===== config.mk =====
export PLATFORM = ihp-sg13g2
export DESIGN_NAME = counter_updown_mod
export DESIGN_NICKNAME = d
export VERILOG_FILES = /design/src/rtl/counter_updown_mod_pkg.sv /design/src/rtl/counter_bit_cell.sv /design/src/rtl/counter_updown_mod.sv
export SDC_FILE = /design/constraint.sdc
export NUM_CORES = 1
export LEC_CHECK = 0
export BUFFER_PORTS_ARGS = -buffer_cell sg13g2_buf_4
export CAP_MARGIN = 20
export CORE_MARGIN = 22
export CORE_UTILIZATION = 54
export CTS_BUF_LIST = sg13g2_buf_16
export DETAILED_ROUTE_END_ITERATION = 7
export PLACE_DENSITY = 0.8
export SYNTH_ARGS = -nofsm -noshare
export SYNTH_HDL_FRONTEND = slang
export SYNTH_SLANG_ARGS = --single-unit

===== constraint.sdc =====
create_clock -name Clk -period 2.3 [get_ports Clk]
set_clock_uncertainty 0.15 [all_clocks]
set_input_delay 0.69 -clock Clk [delete_from_list [all_inputs] [get_ports Clk]]
set_output_delay 0.69 -clock Clk [all_outputs]
set_load 0.005 [all_outputs]

===== src/rtl/counter_updown_mod_pkg.sv =====
// Shared counter definitions: boundary-mode constants and the terminal-value helper
// reused by the divider and timer blocks.
package counter_updown_mod_pkg;

    localparam int unsigned CNT_WRAP = 0;
    localparam int unsigned CNT_SAT  = 1;

    // Highest count value reached for a given modulus.
    function automatic longint unsigned max_val(input longint unsigned modulus);
        return modulus - 64'd1;
    endfunction

endpackage


===== src/rtl/counter_bit_cell.sv =====
// One counter bit: a flip-flop with asynchronous active-low clear and an external next-state input.
module counter_bit_cell (
    input  logic clk_i,
    input  logic rst_ni,
    input  logic d_i,
    output logic q_o
);

    logic bit_q;

    always_ff @(posedge clk_i or negedge rst_ni) begin
        if (!rst_ni) begin
            bit_q <= 1'b0;
        end else begin
            bit_q <= d_i;
        end
    end

    assign q_o = bit_q;

endmodule


===== src/rtl/counter_updown_mod.sv =====
// Modulo-N up/down counter with parallel load, wrap/saturate boundary mode,
// combinational cascade terminal count and a registered wrap pulse.
module counter_updown_mod
    import counter_updown_mod_pkg::*;
#(
    parameter int unsigned     WIDTH    = 16,
    parameter longint unsigned MODULUS  = 65536,
    parameter int unsigned     SATURATE = CNT_WRAP
) (
    input  logic             Clk,
    input  logic             Clr,
    input  logic             En,
    input  logic             Up,
    input  logic             Load,
    input  logic [WIDTH-1:0] D,
    output logic [WIDTH-1:0] Q,
    output logic             TC,
    output logic             Wrap
);

    // Parameter legality is checked during elaboration.
    if (WIDTH < 2 || WIDTH > 32) begin : g_bad_width
        $fatal(1, "counter_updown_mod: WIDTH must be 2..32");
    end
    if (MODULUS < 64'd2 || MODULUS > (64'd1 << WIDTH)) begin : g_bad_modulus
        $fatal(1, "counter_updown_mod: MODULUS must be 2..2**WIDTH");
    end
    if (SATURATE != CNT_WRAP && SATURATE != CNT_SAT) begin : g_bad_mode
        $fatal(1, "counter_updown_mod: SATURATE must be 0 or 1");
    end

    localparam logic [WIDTH-1:0] MAX_Q    = WIDTH'(max_val(MODULUS));
    localparam bit               SAT_MODE = (SATURATE == CNT_SAT);

    logic [WIDTH-1:0] q_q;
    logic [WIDTH-1:0] q_d;
    logic             wrap_q;
    logic             wrap_d;
    logic             at_max;
    logic             at_zero;

    assign at_max  = (q_q == MAX_Q);
    assign at_zero = (q_q == '0);

    // Next count: load beats count; boundaries either wrap (with pulse) or hold.
    always_comb begin
        q_d    = q_q;
        wrap_d = 1'b0;
        if (Load) begin
            q_d = (D > MAX_Q) ? MAX_Q : D;
        end else if (En) begin
            if (Up) begin
                if (!at_max) begin
                    q_d = q_q + WIDTH'(1);
                end else if (!SAT_MODE) begin
                    q_d    = '0;
                    wrap_d = 1'b1;
                end
            end else begin
                if (!at_zero) begin
                    q_d = q_q - WIDTH'(1);
                end else if (!SAT_MODE) begin
                    q_d    = MAX_Q;
                    wrap_d = 1'b1;
                end
            end
        end
    end

    for (genvar i = 0; i < WIDTH; i++) begin : g_bit
        counter_bit_cell u_cell (
            .clk_i  (Clk),
            .rst_ni (Clr),
            .d_i    (q_d[i]),
            .q_o    (q_q[i])
        );
    end

    always_ff @(posedge Clk or negedge Clr) begin
        if (!Clr) begin
            wrap_q <= 1'b0;
        end else begin
            wrap_q <= wrap_d;
        end
    end

    // Unregistered so a cascaded stage advances on the same edge as this one.
    assign TC   = En & ((Up & at_max) | (~Up & at_zero));
    assign Q    = q_q;
    assign Wrap = wrap_q;

endmodule


===== ihp-sg13g2_excerpts/config.mk =====
# Some lines of ihp-sg13g2/config.mk
# The design's config.mk overrides what is set with ?=.
export DONT_USE_CELLS += \
sg13g2_lgcp_1 \
sg13g2_sighold \
sg13g2_slgcp_1 \
sg13g2_dfrbp_2
export IO_PLACER_V ?= Metal2
export IO_PLACER_H ?= Metal3
export CORE_MARGIN ?= 17.5
export PLACE_DENSITY ?= 0.65
export MIN_ROUTING_LAYER    ?= Metal2
export MAX_ROUTING_LAYER    ?= Metal5

===== ihp-sg13g2_excerpts/tech.lef =====
# Some lines of ihp-sg13g2/lef/sg13g2_tech.lef
LAYER Metal2
  TYPE ROUTING ;
  DIRECTION VERTICAL ;
  PITCH 0.48 ;
  WIDTH 0.20 ;
END Metal2
LAYER Metal3
  TYPE ROUTING ;
  DIRECTION HORIZONTAL ;
  PITCH 0.42 ;
  WIDTH 0.20 ;
END Metal3
LAYER Metal4
  TYPE ROUTING ;
  DIRECTION VERTICAL ;
  PITCH 0.48 ;
  WIDTH 0.20 ;
END Metal4
LAYER Metal5
  TYPE ROUTING ;
  DIRECTION HORIZONTAL ;
  PITCH 0.42 ;
  WIDTH 0.20 ;
END Metal5
# Some lines of ihp-sg13g2/lef/sg13g2_stdcell.lef
SITE CoreSite
  CLASS CORE ;
  SIZE 0.48 BY 3.78 ;
END CoreSite

===== ihp-sg13g2_excerpts/setRC.tcl =====
# Some lines of ihp-sg13g2/setRC.tcl
# kohm/um and pF/um, for estimates until the routed wires are extracted.
set_layer_rc -layer Metal2 -resistance 2.53519E-03 -capacitance 1.69121E-04
set_layer_rc -layer Metal3 -resistance 1.54329E-03 -capacitance 1.82832E-04
set_layer_rc -layer Metal4 -resistance 6.31424E-04 -capacitance 1.66454E-04
set_layer_rc -layer Metal5 -resistance 6.84051E-04 -capacitance 8.57431E-05
set_wire_rc -signal -resistance 2.07259E-03 -capacitance 1.73072E-04
set_wire_rc -clock -resistance 2.48603E-03 -capacitance 1.44812E-04

===== ihp-sg13g2_excerpts/cells.lib =====
/* Excerpt of the cell library that the flow read, with its values unchanged. Cells: for some kinds
   of gate, the type with the most instances after synthesis of the first run. It also covers part
   of the worst setup path after synthesis of the first run. Delay tables are given for some arcs of
   that path. The other tables are samples, cut to their first index points. Other cells, attributes
   and tables are omitted. */
/* ihp-sg13g2/lib/sg13g2_stdcell_typ_1p20V_25C.lib */
library (sg13g2_stdcell_typ_1p20V_25C) {
  delay_model : table_lookup;
  capacitive_load_unit (1,pf);
  leakage_power_unit : "1pW";
  time_unit : "1ns";
  voltage_unit : "1V";
  nom_temperature : 25;
  nom_voltage : 1.2;
  operating_conditions (sg13g2_stdcell_typ_1p20V_25C) {
    process : 1;
    temperature : 25;
    voltage : 1.2;
  }
  lu_table_template (TIMING_DELAY_7x7ds1) {
    variable_1 : input_net_transition;
    variable_2 : total_output_net_capacitance;
  }
  power_lut_template (passive_POWER_7x1ds1) {
    variable_1 : input_transition_time;
  }
  cell (sg13g2_a21oi_2) {
    area : 14.5152;
    pin (Y) {
      direction : "output";
      function : "!((A1*A2)+B1)";
      timing () {
        related_pin : "A1";
        timing_sense : negative_unate;
        timing_type : combinational;
        cell_rise (TIMING_DELAY_7x7ds1) {
          index_1 ("0.0186, 0.0966, 0.174, 0.3294, 0.6408, 1.263, 2.5074");
          index_2 ("0.001, 0.0468, 0.078, 0.1296, 0.216, 0.36, 0.6");
          values ( \
            "0.0426892, 0.17852, 0.269002, 0.418546, 0.668609, 1.08553, 1.78121", \
            "0.0672979, 0.210893, 0.301835, 0.45173, 0.702437, 1.11971, 1.81559", \
            "0.0802396, 0.238021, 0.330107, 0.480263, 0.7311, 1.14825, 1.84389", \
            "0.0951889, 0.285704, 0.384, 0.537452, 0.789222, 1.20678, 1.90207", \
            "0.110399, 0.361723, 0.476112, 0.64425, 0.905577, 1.32634, 2.02224", \
            "0.124845, 0.46811, 0.612654, 0.813549, 1.10723, 1.55231, 2.25791", \
            "0.1438, 0.608124, 0.804323, 1.06648, 1.4228, 1.93615, 2.69882" \
          );
        }
      }
    }
    pin (A1) {
      direction : "input";
      capacitance : 0.00581304;
    }
    pin (A2) {
      direction : "input";
      capacitance : 0.00608028;
    }
    pin (B1) {
      direction : "input";
      capacitance : 0.00564011;
    }
  }
  cell (sg13g2_buf_1) {
    area : 7.2576;
    cell_leakage_power : 110.317;
    pin (X) {
      direction : "output";
      function : "A";
    }
    pin (A) {
      direction : "input";
      capacitance : 0.00226339;
    }
  }
  cell (sg13g2_buf_4) {
    area : 14.5152;
    pin (X) {
      direction : "output";
      function : "A";
      timing () {
        related_pin : "A";
        timing_sense : positive_unate;
        timing_type : combinational;
        cell_fall (TIMING_DELAY_7x7ds1) {
          index_1 ("0.0186, 0.0966, 0.174, 0.3294, 0.6408, 1.263, 2.5074");
          index_2 ("0.001, 0.0936, 0.156, 0.2592, 0.432, 0.72, 1.2");
          values ( \
            "0.0624446, 0.126646, 0.162059, 0.219971, 0.3164, 0.47678, 0.744084", \
            "0.0998451, 0.165055, 0.200625, 0.258456, 0.354944, 0.515315, 0.782426", \
            "0.124525, 0.191821, 0.227359, 0.285247, 0.381483, 0.541902, 0.809068", \
            "0.159644, 0.231784, 0.267445, 0.325087, 0.421314, 0.581694, 0.848629", \
            "0.206049, 0.287523, 0.324136, 0.381138, 0.476863, 0.636349, 0.903047", \
            "0.260422, 0.356317, 0.393672, 0.451581, 0.546171, 0.704788, 0.970741", \
            "0.316414, 0.433542, 0.476436, 0.536923, 0.632485, 0.792146, 1.05667" \
          );
        }
      }
    }
    pin (A) {
      direction : "input";
      capacitance : 0.00370215;
    }
  }
  cell (sg13g2_dfrbpq_1) {
    area : 48.9888;
    cell_leakage_power : 510.516;
    pin (Q) {
      direction : "output";
      function : "IQ";
    }
    pin (CLK) {
      direction : "input";
      capacitance : 0.00276968;
      internal_power () {
        rise_power (passive_POWER_7x1ds1) {
          index_1 ("0.0186, 0.0966, 0.174");
          values ( \
            "0.0110468, 0.0106605, 0.0106869" \
          );
        }
      }
    }
    pin (D) {
      direction : "input";
      capacitance : 0.00141962;
    }
    pin (RESET_B) {
      direction : "input";
      capacitance : 0.00508666;
    }
    ff (IQ,IQN) {
      clear : "RESET_B'";
      clocked_on : "CLK";
      next_state : "D";
    }
  }
  cell (sg13g2_nand3_1) {
    area : 9.072;
    pin (Y) {
      direction : "output";
      function : "!(A*B*C)";
      timing () {
        related_pin : "B";
        timing_sense : negative_unate;
        timing_type : combinational;
        cell_fall (TIMING_DELAY_7x7ds1) {
          index_1 ("0.0186, 0.0966, 0.174, 0.3294, 0.6408, 1.263, 2.5074");
          index_2 ("0.001, 0.0234, 0.039, 0.0648, 0.108, 0.18, 0.3");
          values ( \
            "0.0533148, 0.188643, 0.281644, 0.435409, 0.692412, 1.12095, 1.83511", \
            "0.0793009, 0.223065, 0.316535, 0.470481, 0.727995, 1.15692, 1.87092", \
            "0.0964369, 0.254611, 0.349713, 0.504202, 0.761771, 1.19054, 1.9057", \
            "0.119542, 0.308527, 0.411013, 0.569884, 0.82877, 1.25777, 1.97299", \
            "0.151558, 0.395689, 0.514605, 0.689952, 0.960926, 1.39386, 2.10871", \
            "0.19783, 0.52577, 0.675432, 0.886294, 1.19177, 1.65365, 2.38264", \
            "0.268195, 0.709684, 0.911292, 1.18024, 1.55747, 2.09096, 2.88425" \
          );
        }
      }
    }
    pin (A) {
      direction : "input";
      capacitance : 0.00287977;
    }
    pin (B) {
      direction : "input";
      capacitance : 0.00300949;
    }
    pin (C) {
      direction : "input";
      capacitance : 0.00297917;
    }
  }
  cell (sg13g2_nor4_1) {
    area : 10.8864;
    cell_leakage_power : 99.7618;
    pin (Y) {
      direction : "output";
      function : "!(A+B+C+D)";
    }
    pin (A) {
      direction : "input";
      capacitance : 0.00298675;
    }
    pin (B) {
      direction : "input";
      capacitance : 0.003003;
    }
    pin (C) {
      direction : "input";
      capacitance : 0.00297233;
    }
    pin (D) {
      direction : "input";
      capacitance : 0.00283259;
    }
  }
  cell (sg13g2_o21ai_1) {
    area : 9.072;
    cell_leakage_power : 126.64;
    pin (Y) {
      direction : "output";
      function : "!((A1+A2)*B1)";
    }
    pin (A1) {
      direction : "input";
      capacitance : 0.00337155;
    }
    pin (A2) {
      direction : "input";
      capacitance : 0.0033406;
    }
    pin (B1) {
      direction : "input";
      capacitance : 0.00320963;
    }
  }
  cell (sg13g2_xnor2_1) {
    area : 14.5152;
    cell_leakage_power : 194.767;
    pin (Y) {
      direction : "output";
      function : "!(A^B)";
    }
    pin (A) {
      direction : "input";
      capacitance : 0.00562179;
    }
    pin (B) {
      direction : "input";
      capacitance : 0.00508831;
    }
  }
}

# After elaboration in Yosys (flattened, before gate mapping)
# Cells that the tools add are included.
dict set report totals {
  word_cells 37
  output_inout_bits 18
  reg_bits 17
}
dict set report classes {
  n_eq_ne 1
  n_reduce_logical 2
  bitwise 5
  add_sub_neg 2
  n_mux 10
}
# operator n
set op_table {}
lappend op_table {{16-bit 2-to-1 mux} 5}
lappend op_table {{16-bit by 1-bit adder with 16-bit output (second input constant)} 1}
lappend op_table {{16-bit equality test (second input constant)} 1}
lappend op_table {{16-bit zero test} 1}
lappend op_table {{16-bit by 1-bit subtractor with 16-bit output (second input constant)} 1}
lappend op_table {{1-bit 2-to-1 mux} 5}
lappend op_table {{1-bit bitwise AND} 3}
lappend op_table {{2-bit nonzero test} 1}
lappend op_table {{1-bit NOT} 1}
lappend op_table {{1-bit OR} 1}

# Logic depth before layout (Yosys ltp)
# Gate-level depths: netlist of the first run.
dict set report depth {
  depth_word 5
  depth_mapped 6
  ltp_nobuf 5
}

# Cells and area by module
# Synthesis of the first run repeated with hierarchy kept, for this count alone.
dict set report unflattened {
  hier_cells 143
  hier_area_um2 2180.9
}
# module cells_per_inst instances area_each_um2 seq_area_each_um2
set modules_own_cells {}
lappend modules_own_cells {counter_updown_mod 127 1 1397.1 49.0}
lappend modules_own_cells {counter_bit_cell 1 16 49.0 49.0}

# Worst setup path after synthesis of the first run
# No wires, ideal clock.
dict set report synth_timing {
  path_type {input port to output port}
  from {in Up}
  to {out TC}
  stages 5
  arrival_time_ns 1.373
  required_ns 1.460
  path_slack_ns 0.087
  path_buffers 1
  path_cell_list {or4_1 buf_4 nor4_2 nand3_1 a21oi_2}
}
dict set report synth_between {
  elab_chain_cells 4
  word_cells_on_any_way 5
  classes_between {bitwise: 5}
}
# element line
set synth_lines {}
lappend synth_lines {{start: declaration} counter_updown_mod.sv:13} ;# input logic Up,
lappend synth_lines {{1-bit NOT} counter_updown_mod.sv:88} ;# assign TC = En & ((Up & at_max) | (~Up & at_zero));
lappend synth_lines {{1-bit bitwise AND} counter_updown_mod.sv:88}
lappend synth_lines {{1-bit OR (*)} counter_updown_mod.sv:88}
lappend synth_lines {{1-bit bitwise AND (*)} counter_updown_mod.sv:88}
lappend synth_lines {{end: declaration} counter_updown_mod.sv:17} ;# output logic TC,
# Every way passes the cells marked *; elsewhere a longest branch is shown, timed or not.

# Final worst setup path of the first run
# Ends and elaborated chain as after synthesis.

# The excerpt's cells in the synthesized netlist of the first run
# lib_cell n total_area_um2
set synth_cell_usage {}
lappend synth_cell_usage {buf_1 19 137.9}
lappend synth_cell_usage {dfrbpq_1 17 832.8}
lappend synth_cell_usage {o21ai_1 14 127.0}
lappend synth_cell_usage {nor4_1 12 130.6}
lappend synth_cell_usage {xnor2_1 11 159.7}
lappend synth_cell_usage {buf_4 6 87.1}
lappend synth_cell_usage {nand3_1 5 45.4}
lappend synth_cell_usage {a21oi_2 1 14.5}
lappend synth_cell_usage {{other types (19)} 70 761.8}
lappend synth_cell_usage {total 155 2296.8}

# Cell delays on the worst setup path before layout of the first run
# No wires, ideal clock.
dict set report synth_path_start {
  path_type {input port to output port}
  port_arrival_ns 0.6900
}
# lib_cell arc edges input_slew_ns load_pF arc_delay_ns out_arrival_ns
set synth_path_arcs {}
lappend synth_path_arcs {or4_1 {B to X} {fall to fall} 0.0000 0.0036 0.1849 0.8749}
lappend synth_path_arcs {buf_4 {A to X} {fall to fall} 0.0439 0.0229 0.0899 0.9647}
lappend synth_path_arcs {nor4_2 {C to Y} {fall to rise} 0.0331 0.0159 0.1855 1.1503}
lappend synth_path_arcs {nand3_1 {B to Y} {rise to fall} 0.1947 0.0059 0.1348 1.2851}
lappend synth_path_arcs {a21oi_2 {A1 to Y} {fall to rise} 0.1019 0.0073 0.0881 1.3731}
dict set report synth_capture {
  arrival_time_ns 1.3731
  required_ns 1.4600
  path_slack_ns 0.0869
}

==> results.cfg, run 1 <==
[run_status]
outcome = finished, final reports clean

[timing]
fin_crit_sh_pct = 97.1
fin_crit_ns = 2.23
drv_slew = 0
rsz0062_at_grt = yes
fmax_mhz = 448
tightestPinTransition_ns = 0.291
relSlewSlack_pct = 88.4
setup_viol = 0
finalHoldViolCount = 0
hold_slack_ns = 0.253
drv_fanout = 0

[clock_network]
clock_latency_ns = 0.13
root_buffer = buf_16
cts.sinks = 17
clock_path_buffers = 2
cts_tree = built
ctsHtreeMaxLevel = 2
path_clk_slew_ns = 0.02
numCtsBuffers = 5
ctsHoldBuffers = 0

[synth]
synth_mux_area_share_pct = 7.11
synthTopCellsByArea = dfrbpq_1 36%, mux2_1 7.1%, xnor2_1 7.0%, buf_1 6.0%, nor4_1 5.7%
avgSynthCellArea_sq_um = 14.8
synth_top_area_share_pct = 36.3
synth_warnings = 1
ys_seq_area_share_pct = 36.3
netlist_area_sq_mm = 0.00230
ys_ff_latch = 17
synth_comb_area_leader = simple AND/OR/NAND/NOR gates
synthDistinctLibCells = 27
synth_simple_gate_area_share_pct = 24.3
synth_area_leader_cell = dfrbpq_1
synth_flop_cell = dfrbpq_1
synth-xor-area-share_pct = 9.48
synth_compound_area_share_pct = 10.3
synth_cells = 155
syn_nets = 176

[cells_and_area]
final_common_cell = buf_4
layout-drive-gt1-share_pct = 25.4
final_nets = 213
final_core_util_pct = 72.6
design_area_sq_mm = 0.00302
multi_input_area_sq_mm = 0.00119
num_antenna_cells = 0
final_cells = 193
syn_to_final_growth_pct = 31.7
num-fill-cells = 180
regArea_sq_um = 833
final_cell_mix = 36 x buf_4, 18 x buf_1, 17 x dfrbpq_1, 14 x o21ai_1

[critical_path]
r2r_setup_slack_ns = 0.72
r2r_end = g_bit[12].u_cell.q_o$_DFFE_PN0P_
r2r_cells = 7
reg2reg_from = g_bit[0].u_cell.q_o$_DFFE_PN0P_
crit_path_start_kind = input port
worstPathRequired_ns = 1.46
endpoint_kind = primary output
cp_data_arrival_time_ns = 1.39
critPathKind = input port to primary output
path_max_fanout = 3

[route]
vias = 1285
wirelength_mm = 5.44
vias_per_cell = 6.66
drt_pass1_iterations = 4
ant_nets = 0
post_drt_wl_per_cell_um = 28.2
drc = 0
drtIter0Drc = 146

[global_routing]
grt_pass1_vias = 1165
antenna_found_initial = 0
grt_max_degree = 9
grt_first_pass_wirelength_mm = 8.20
overflow = 0
grtUsageTotal_pct = 6.33

[floorplan]
io_pins = 39
initial_core_util_pct = 55.2
die_h_um = 109
tap_cells = 0
rows = 17
dieArea_sq_mm = 0.0119
fp.dieW_um = 109
core_sq_mm = 0.00416

[power]
peakVddDrop_uv = 1910
p_leak_nw = 98.7
finalPower_mw = 1.05
cellPowerDensity_mw_per_mm2 = 347

[placement]
dp_cells = 183
place.port_buffers = 38
place_area_sq_mm = 0.00272
dp_hpwl_mm = 4.23
place.gp.congestion = 0.507

[hold_path]
hold_start = g_bit[15].u_cell.q_o$_DFFE_PN0P_
min_to = g_bit[15].u_cell.q_o$_DFFE_PN0P_
hold_depth = 2
hold_class = flop to flop

[run]
max_cap_viol_count = 0
worst max path at each step:
stage,from,end,slack [ns],depth (start not counted)
global route,Up,TC,-0.02,6
global placement,Up,TC,0.02,6
floorplan,Up,TC,0.09,5
finish,Up,TC,0.07,6
CTS,Up,TC,0.004,6
detailed placement,Up,TC,-0.03,6
kinds of logic (layout without fill, tap and decap cells):
group | after synthesis | in the layout
xor gates and xnor gates | 15 | 15
AOI/OAI and AO/OA | 24 | 24
muxes | 9 | 9
and+or+nand+nor | 57 | 57
buffers and inverters | 33 | 71
DFF | 17 | 17
cells in the mapped netlist (3+ instances only):
library cell and number:
a22oi_1 7, and3_1 3, buf_1 19, buf_4 6
dfrbpq_1 17, inv_1 6, mux2_1 9, nand2_1 8
nand3_1 5, nand4_1 3, nor2_1 10, nor3_1 5
nor4_1 12, o21ai_1 14, or4_1 3, xnor2_1 11
xor2_1 4
where the power goes:
part	switching (mW)	internal, mW
logic	0.0688	0.0896
clock network	0.108	0.320
registers	0.0298	0.433
total	0.207	0.842
stage by stage:
step	worst slack, ns	TNS, ns
2_1_floorplan	0.0869	0
3_3_place_gp	0.0165	0
3_5_place_dp	-0.0312	-0.0312
4_1_cts	0.00377	0
5_1_grt	-0.0244	-0.0244
6_report	0.0667	0
timing repair:
item | in CTS | in global routing
setup endpoints to repair | 1 | 1
pin swaps | 0 | 6
setup buffers | 1 | 1
gates resized for setup | 1 | 3
registers in the layout, indices dropped and copies added (netlist names):
signal / count
g_bit.u_cell.q_o: 16
Wrap: 1
layout make-up:
cell class / instances / area share (%)
sequential: 17 / 27.5
inverter: 7 / 1.32
clock buffer: 5 / 7.50
timing repair buffer: 56 / 23.9
clock inverter: 3 / 0.540
multi-input combinational: 105 / 39.2
metal layers:
| metal | track usage, % | routed length (um) | part of all wire [%] | up-vias |
|---|---|---|---|---|
| Metal1 | - | - | - | 621 |
| Metal2 | 17.5 | 2920 | 54 | 584 |
| Metal3 | 8.92 | 2180 | 40 | 80 |
| Metal4 | 0 | 350 | 6.4 | 0 |
| Metal5 | 0 | 0 | 0 | - |
worst max-delay path: stages:
cell	delay (ns)
buf_16	0.05
nand4_1	0.16
nor4_2	0.16
nand3_1	0.13
a21oi_2	0.11
buf_8	0.10
(Power assumes the default switching activity.)
==> run 2: changes to the inputs <==
- CORE_MARGIN: 22 -> 20
==> results.cfg, run 2 (synthesis gave the netlist of run 1 again) <==
[floorplan]
fp.dieW_um = 105
io_pins = 39
rows = 16
tap_cells = 0
dieArea_sq_mm = 0.0111
die_h_um = 105
initial_core_util_pct = 58.6
core_sq_mm = 0.00392

[cells_and_area]
multi_input_area_sq_mm = 0.00119
num-fill-cells = 178
final_common_cell = buf_4
final_nets = 211
syn_to_final_growth_pct = 31.0
final_cell_mix = 36 x buf_4, 17 x dfrbpq_1, 16 x buf_1, 14 x o21ai_1
layout-drive-gt1-share_pct = 25.7
largest_register_ffs = 16
num_antenna_cells = 0
regArea_sq_um = 833
design_area_sq_mm = 0.00301

[hold_path]
min_to = g_bit[3].u_cell.q_o$_DFFE_PN0P_
hold_start = g_bit[3].u_cell.q_o$_DFFE_PN0P_
hold_class = flop to flop
hold_depth = 2

[power]
p_leak_nw = 81.9
cellPowerDensity_mw_per_mm2 = 347
peakVddDrop_uv = 2080

[clock_network]
clock_path_buffers = 2
root_buffer = buf_16
ctsHtreeMaxLevel = 2
clock_latency_ns = 0.13
ctsHoldBuffers = 0
path_clk_slew_ns = 0.02
cts_tree = built
numCtsBuffers = 5
cts.sinks = 17

[placement]
dp_hpwl_mm = 3.76
place.gp.congestion = 0.502
place_area_sq_mm = 0.00271
place.port_buffers = 38

[critical_path]
cp_data_arrival_time_ns = 1.37
r2r_cells = 6
cpMaxStageDelayCell = or4_1
endpoint_kind = primary output
reg2reg_from = g_bit[6].u_cell.q_o$_DFFE_PN0P_
crit_path_start_kind = input port
worstPathRequired_ns = 1.46
crit_chain = buf_16 > or4_1 > nor4_2 > nand3_1 > a21oi_2 > buf_8
r2r_setup_slack_ns = 0.82
critical-path-top-delay-family = simple AND/OR/NAND/NOR gates
path_max_fanout = 5
critPathKind = input port to primary output
path_buf_inv = 2
r2r_end = g_bit[15].u_cell.q_o$_DFFE_PN0P_
max_stage_delay_ns = 0.17

[global_routing]
grt_first_pass_wirelength_mm = 7.83
antenna_found_initial = 0
grt_max_degree = 9
grtUsageTotal_pct = 6.56
grt_pass1_vias = 1159
overflow = 0

[timing]
drv_fanout = 0
finalHoldViolCount = 0
drv_slew = 0
tightestPinTransition_ns = 0.284
fmax_mhz = 452
setup_tns_ns = 0
fin_crit_sh_pct = 96.2
hold_slack_ns = 0.231
setup_viol = 0
rsz0062_at_grt = no
fin_crit_ns = 2.21
relSlewSlack_pct = 88.7

[route]
vias_per_cell = 6.23
post_drt_wl_per_cell_um = 25.2
drc = 0
ant_nets = 0
wirelength_mm = 4.82
drtIter0Drc = 122
vias = 1190
drt_pass1_iterations = 4

[run]
max_cap_viol_count = 0

[run_status]
outcome = finished, final reports clean
## run 2: cell count changes in the layout (fill, tap and decap cells not counted)
cell   before  now
buf_1      18   16
## run 2: worst max-delay path by stage
stage / startpoint / end / slack (ns) / cells past startpoint
2_1_floorplan: Up / TC / 0.09 / 5
3_3_place_gp: Up / TC / 0.02 / 6
3_5_place_dp: Up / TC / -0.01 / 6
4_1_cts: Up / TC / 0.02 / 6
5_1_grt: Up / TC / 0.0004 / 6
6_report: Up / TC / 0.09 / 6
## run 2: timing repair
| item | CTS | global route |
|---|---|---|
| setup buffers | 0 | 1 |
| setup endpoints to repair | 1 | 1 |
| gates cloned | 0 | 0 |
| resized for setup | 1 | 3 |
| pin swaps | 0 | 5 |
## run 2: cell type report
class	count	share of cell area, %
inverter	7	1.33
clock inverter	3	0.542
timing repair buffer	54	23.5
clock buffer	5	7.53
sequential	17	27.7
multi-input combinational	105	39.4
## run 2: worst min-delay path: cells and delay by family (launching register included)
kind            cells  cell delay [ns]
compound gates      1             0.05
flops               1             0.21
xor+xnor            1             0.09
## run 2: power by group
| part | total (mW) | switching [mW] | internal [mW] |
|---|---|---|---|
| logic | 0.153 | 0.0640 | 0.0891 |
| registers | 0.464 | 0.0306 | 0.433 |
| clock network | 0.427 | 0.107 | 0.320 |
## run 2: through the flow
stage | instances | worst slack, ns | util, % | total power, mW
after floorplan | 155 | 0.0869 | - | 0.549
after global placement | 182 | 0.0160 | 69.1 | 0.609
after detailed placement | 182 | -0.0141 | 69.1 | 0.615
after CTS | 190 | 0.0161 | 75.6 | 1.05
after global routing | 191 | 0.000386 | 76.8 | 1.08
final | 191 | 0.0875 | 76.8 | 1.04
## run 2: metal layers
layer	vias to the layer above	track usage [%]	wire, um
Metal1	614	-	-
Metal2	528	18.1	2490
Metal3	48	9.33	2080
Metal4	0	0	250
Metal5	-	0	0
==> run 3: changes to the inputs <==
==> constraint.sdc (replaced) <==
create_clock -name Clk -period 2.3 [get_ports Clk]
set_clock_uncertainty 0.15 [all_clocks]
set_input_delay 0.69 -clock Clk [delete_from_list [all_inputs] [get_ports Clk]]
set_output_delay 0.69 -clock Clk [all_outputs]
set_load 0.05 [all_outputs]
==> results.cfg, run 3 (synthesis gave the netlist of run 1 again) <==
[run]
max_cap_viol_count = 0

[cells_and_area]
final_common_cell = buf_4
final_nets = 211
layout-drive-gt1-share_pct = 25.7
final_cells = 191
largest_register_ffs = 16
final_core_util_pct = 76.3
num-fill-cells = 175
syn_to_final_growth_pct = 30.1
num_antenna_cells = 0
final_cell_mix = 36 x buf_4, 17 x dfrbpq_1, 16 x buf_1, 14 x o21ai_1

[critical_path]
r2r_cells = 6
r2r_end = g_bit[13].u_cell.q_o$_DFFE_PN0P_
crit_chain = buf_8 > or4_1 > nor4_2 > nand3_1 > a21oi_2 > buf_8
critical-path-top-delay-family = simple AND/OR/NAND/NOR gates
cp_data_arrival_time_ns = 1.44
crit_path_start_kind = input port
critPathKind = input port to primary output
endpoint_kind = primary output
r2r_setup_slack_ns = 0.83
max_stage_delay_ns = 0.18
reg2reg_from = g_bit[5].u_cell.q_o$_DFFE_PN0P_
path_buf_inv = 2
crit_path_start = Up
worstPathRequired_ns = 1.46
cp_common_cell = buf_8
cpMaxStageDelayCell = or4_1
path_max_fanout = 3

[timing]
drv_fanout = 0
fin_crit_ns = 2.28
drv_slew = 0
finalHoldViolCount = 0
setup_tns_ns = 0
relSlewSlack_pct = 88.1
tightestPinTransition_ns = 0.298
fin_crit_sh_pct = 99.0
setup_viol = 0
fmax_mhz = 439
hold_slack_ns = 0.230
rsz0062_at_grt = yes

[power]
cellPowerDensity_mw_per_mm2 = 365
finalPower_mw = 1.09
peakVddDrop_uv = 3470
p_leak_nw = 83.6

[hold_path]
hold_start = g_bit[3].u_cell.q_o$_DFFE_PN0P_
hold_class = flop to flop
hold_depth = 2
min_to = g_bit[3].u_cell.q_o$_DFFE_PN0P_

[global_routing]
grtUsageTotal_pct = 6.20
overflow = 0
grt_max_degree = 9
grt_pass1_vias = 1116
grt_first_pass_wirelength_mm = 7.30
antenna_found_initial = 0

[route]
vias_per_cell = 6.11
post_drt_wl_per_cell_um = 24.3
wl_metal4_um = 259
drt-metal2-wl_mm = 2.33
drtIter0Drc = 149
wl_metal3_mm = 2.04
wirelength_mm = 4.63
drc = 0
drt_pass1_iterations = 4
ant_nets = 0
vias = 1167

[run_status]
outcome = finished, final reports clean

[clock_network]
clock_latency_ns = 0.13
path_clk_slew_ns = 0.02
post-cts-setup-buffer-count = 0
cts_tree = built
clock_path_buffers = 2
root_buffer = buf_16
ctsHtreeMaxLevel = 2
ctsHoldBuffers = 0
cts.sinks = 17
numCtsBuffers = 5

[floorplan]
core_sq_mm = 0.00392
initial_core_util_pct = 58.6
fp.dieW_um = 105
tap_cells = 0
dieArea_sq_mm = 0.0111
die_h_um = 105
io_pins = 39
rows = 16

[placement]
dp_hpwl_mm = 3.65
place.gp.congestion = 0.504
dp_cells = 183
place.port_buffers = 38
run 3: cell types whose count changed in the layout (fill, tap and decap cells not counted):
cell and change:
buf_16 -1, buf_8 +1
run 3: timing repair:
| item | 4_1_cts | 5_1_grt |
|---|---|---|
| gates resized for setup | 1 | 2 |
| pin swaps | 0 | 5 |
| endpoints found under the setup margin | 1 | 1 |
run 3: per-layer routing:
layer   vias up  part of all wire [%]  track usage, %
Metal1      616                     -               -
Metal2      503                    50            16.8
Metal3       48                    44            9.06
Metal4        0                   5.6               0
Metal5        -                     0               0
run 3: worst max path at each step:
stage,to,slack (ns),cells past startpoint
detailed placement,TC,-0.03,6
floorplan,TC,-0.01,5
global route,TC,-0.04,6
CTS,TC,0.02,6
finish,TC,0.02,6
global placement,TC,0.009,6
run 3: layout make-up:
type                            count  area, sq um  share of cell area [%]
Multi-Input combinational cell    105         1190                    39.7
Sequential cell                    17          833                    27.9
Timing Repair Buffer               54          686                    23.0
Clock buffer                        5          227                    7.59
Inverter                            7         39.9                    1.34
Clock inverter                      3         16.3                   0.546
run 3: worst register-to-register path, stage delays in order (launching register included):
cell and delay [ns]:
dfrbpq_1 0.22, or4_1 0.30, nor4_2 0.19, buf_1 0.15
a22oi_1 0.11, mux2_1 0.15, nand2b_1 0.08
run 3: report_power, final:
part / total (mW) / switching [mW] / internal [mW]
registers: 0.464 / 0.0311 / 0.433
logic: 0.202 / 0.114 / 0.0886
clock network: 0.423 / 0.104 / 0.320
total: 1.09 / 0.248 / 0.841
run 3: metrics by stage:
stage	worst slack, ns	area (sq um)
floorplan	-0.0123	2310
global placement	0.00907	2720
global route	-0.0370	2990
CTS	0.0192	2970
finish	0.0227	2990
detailed placement	-0.0268	2720
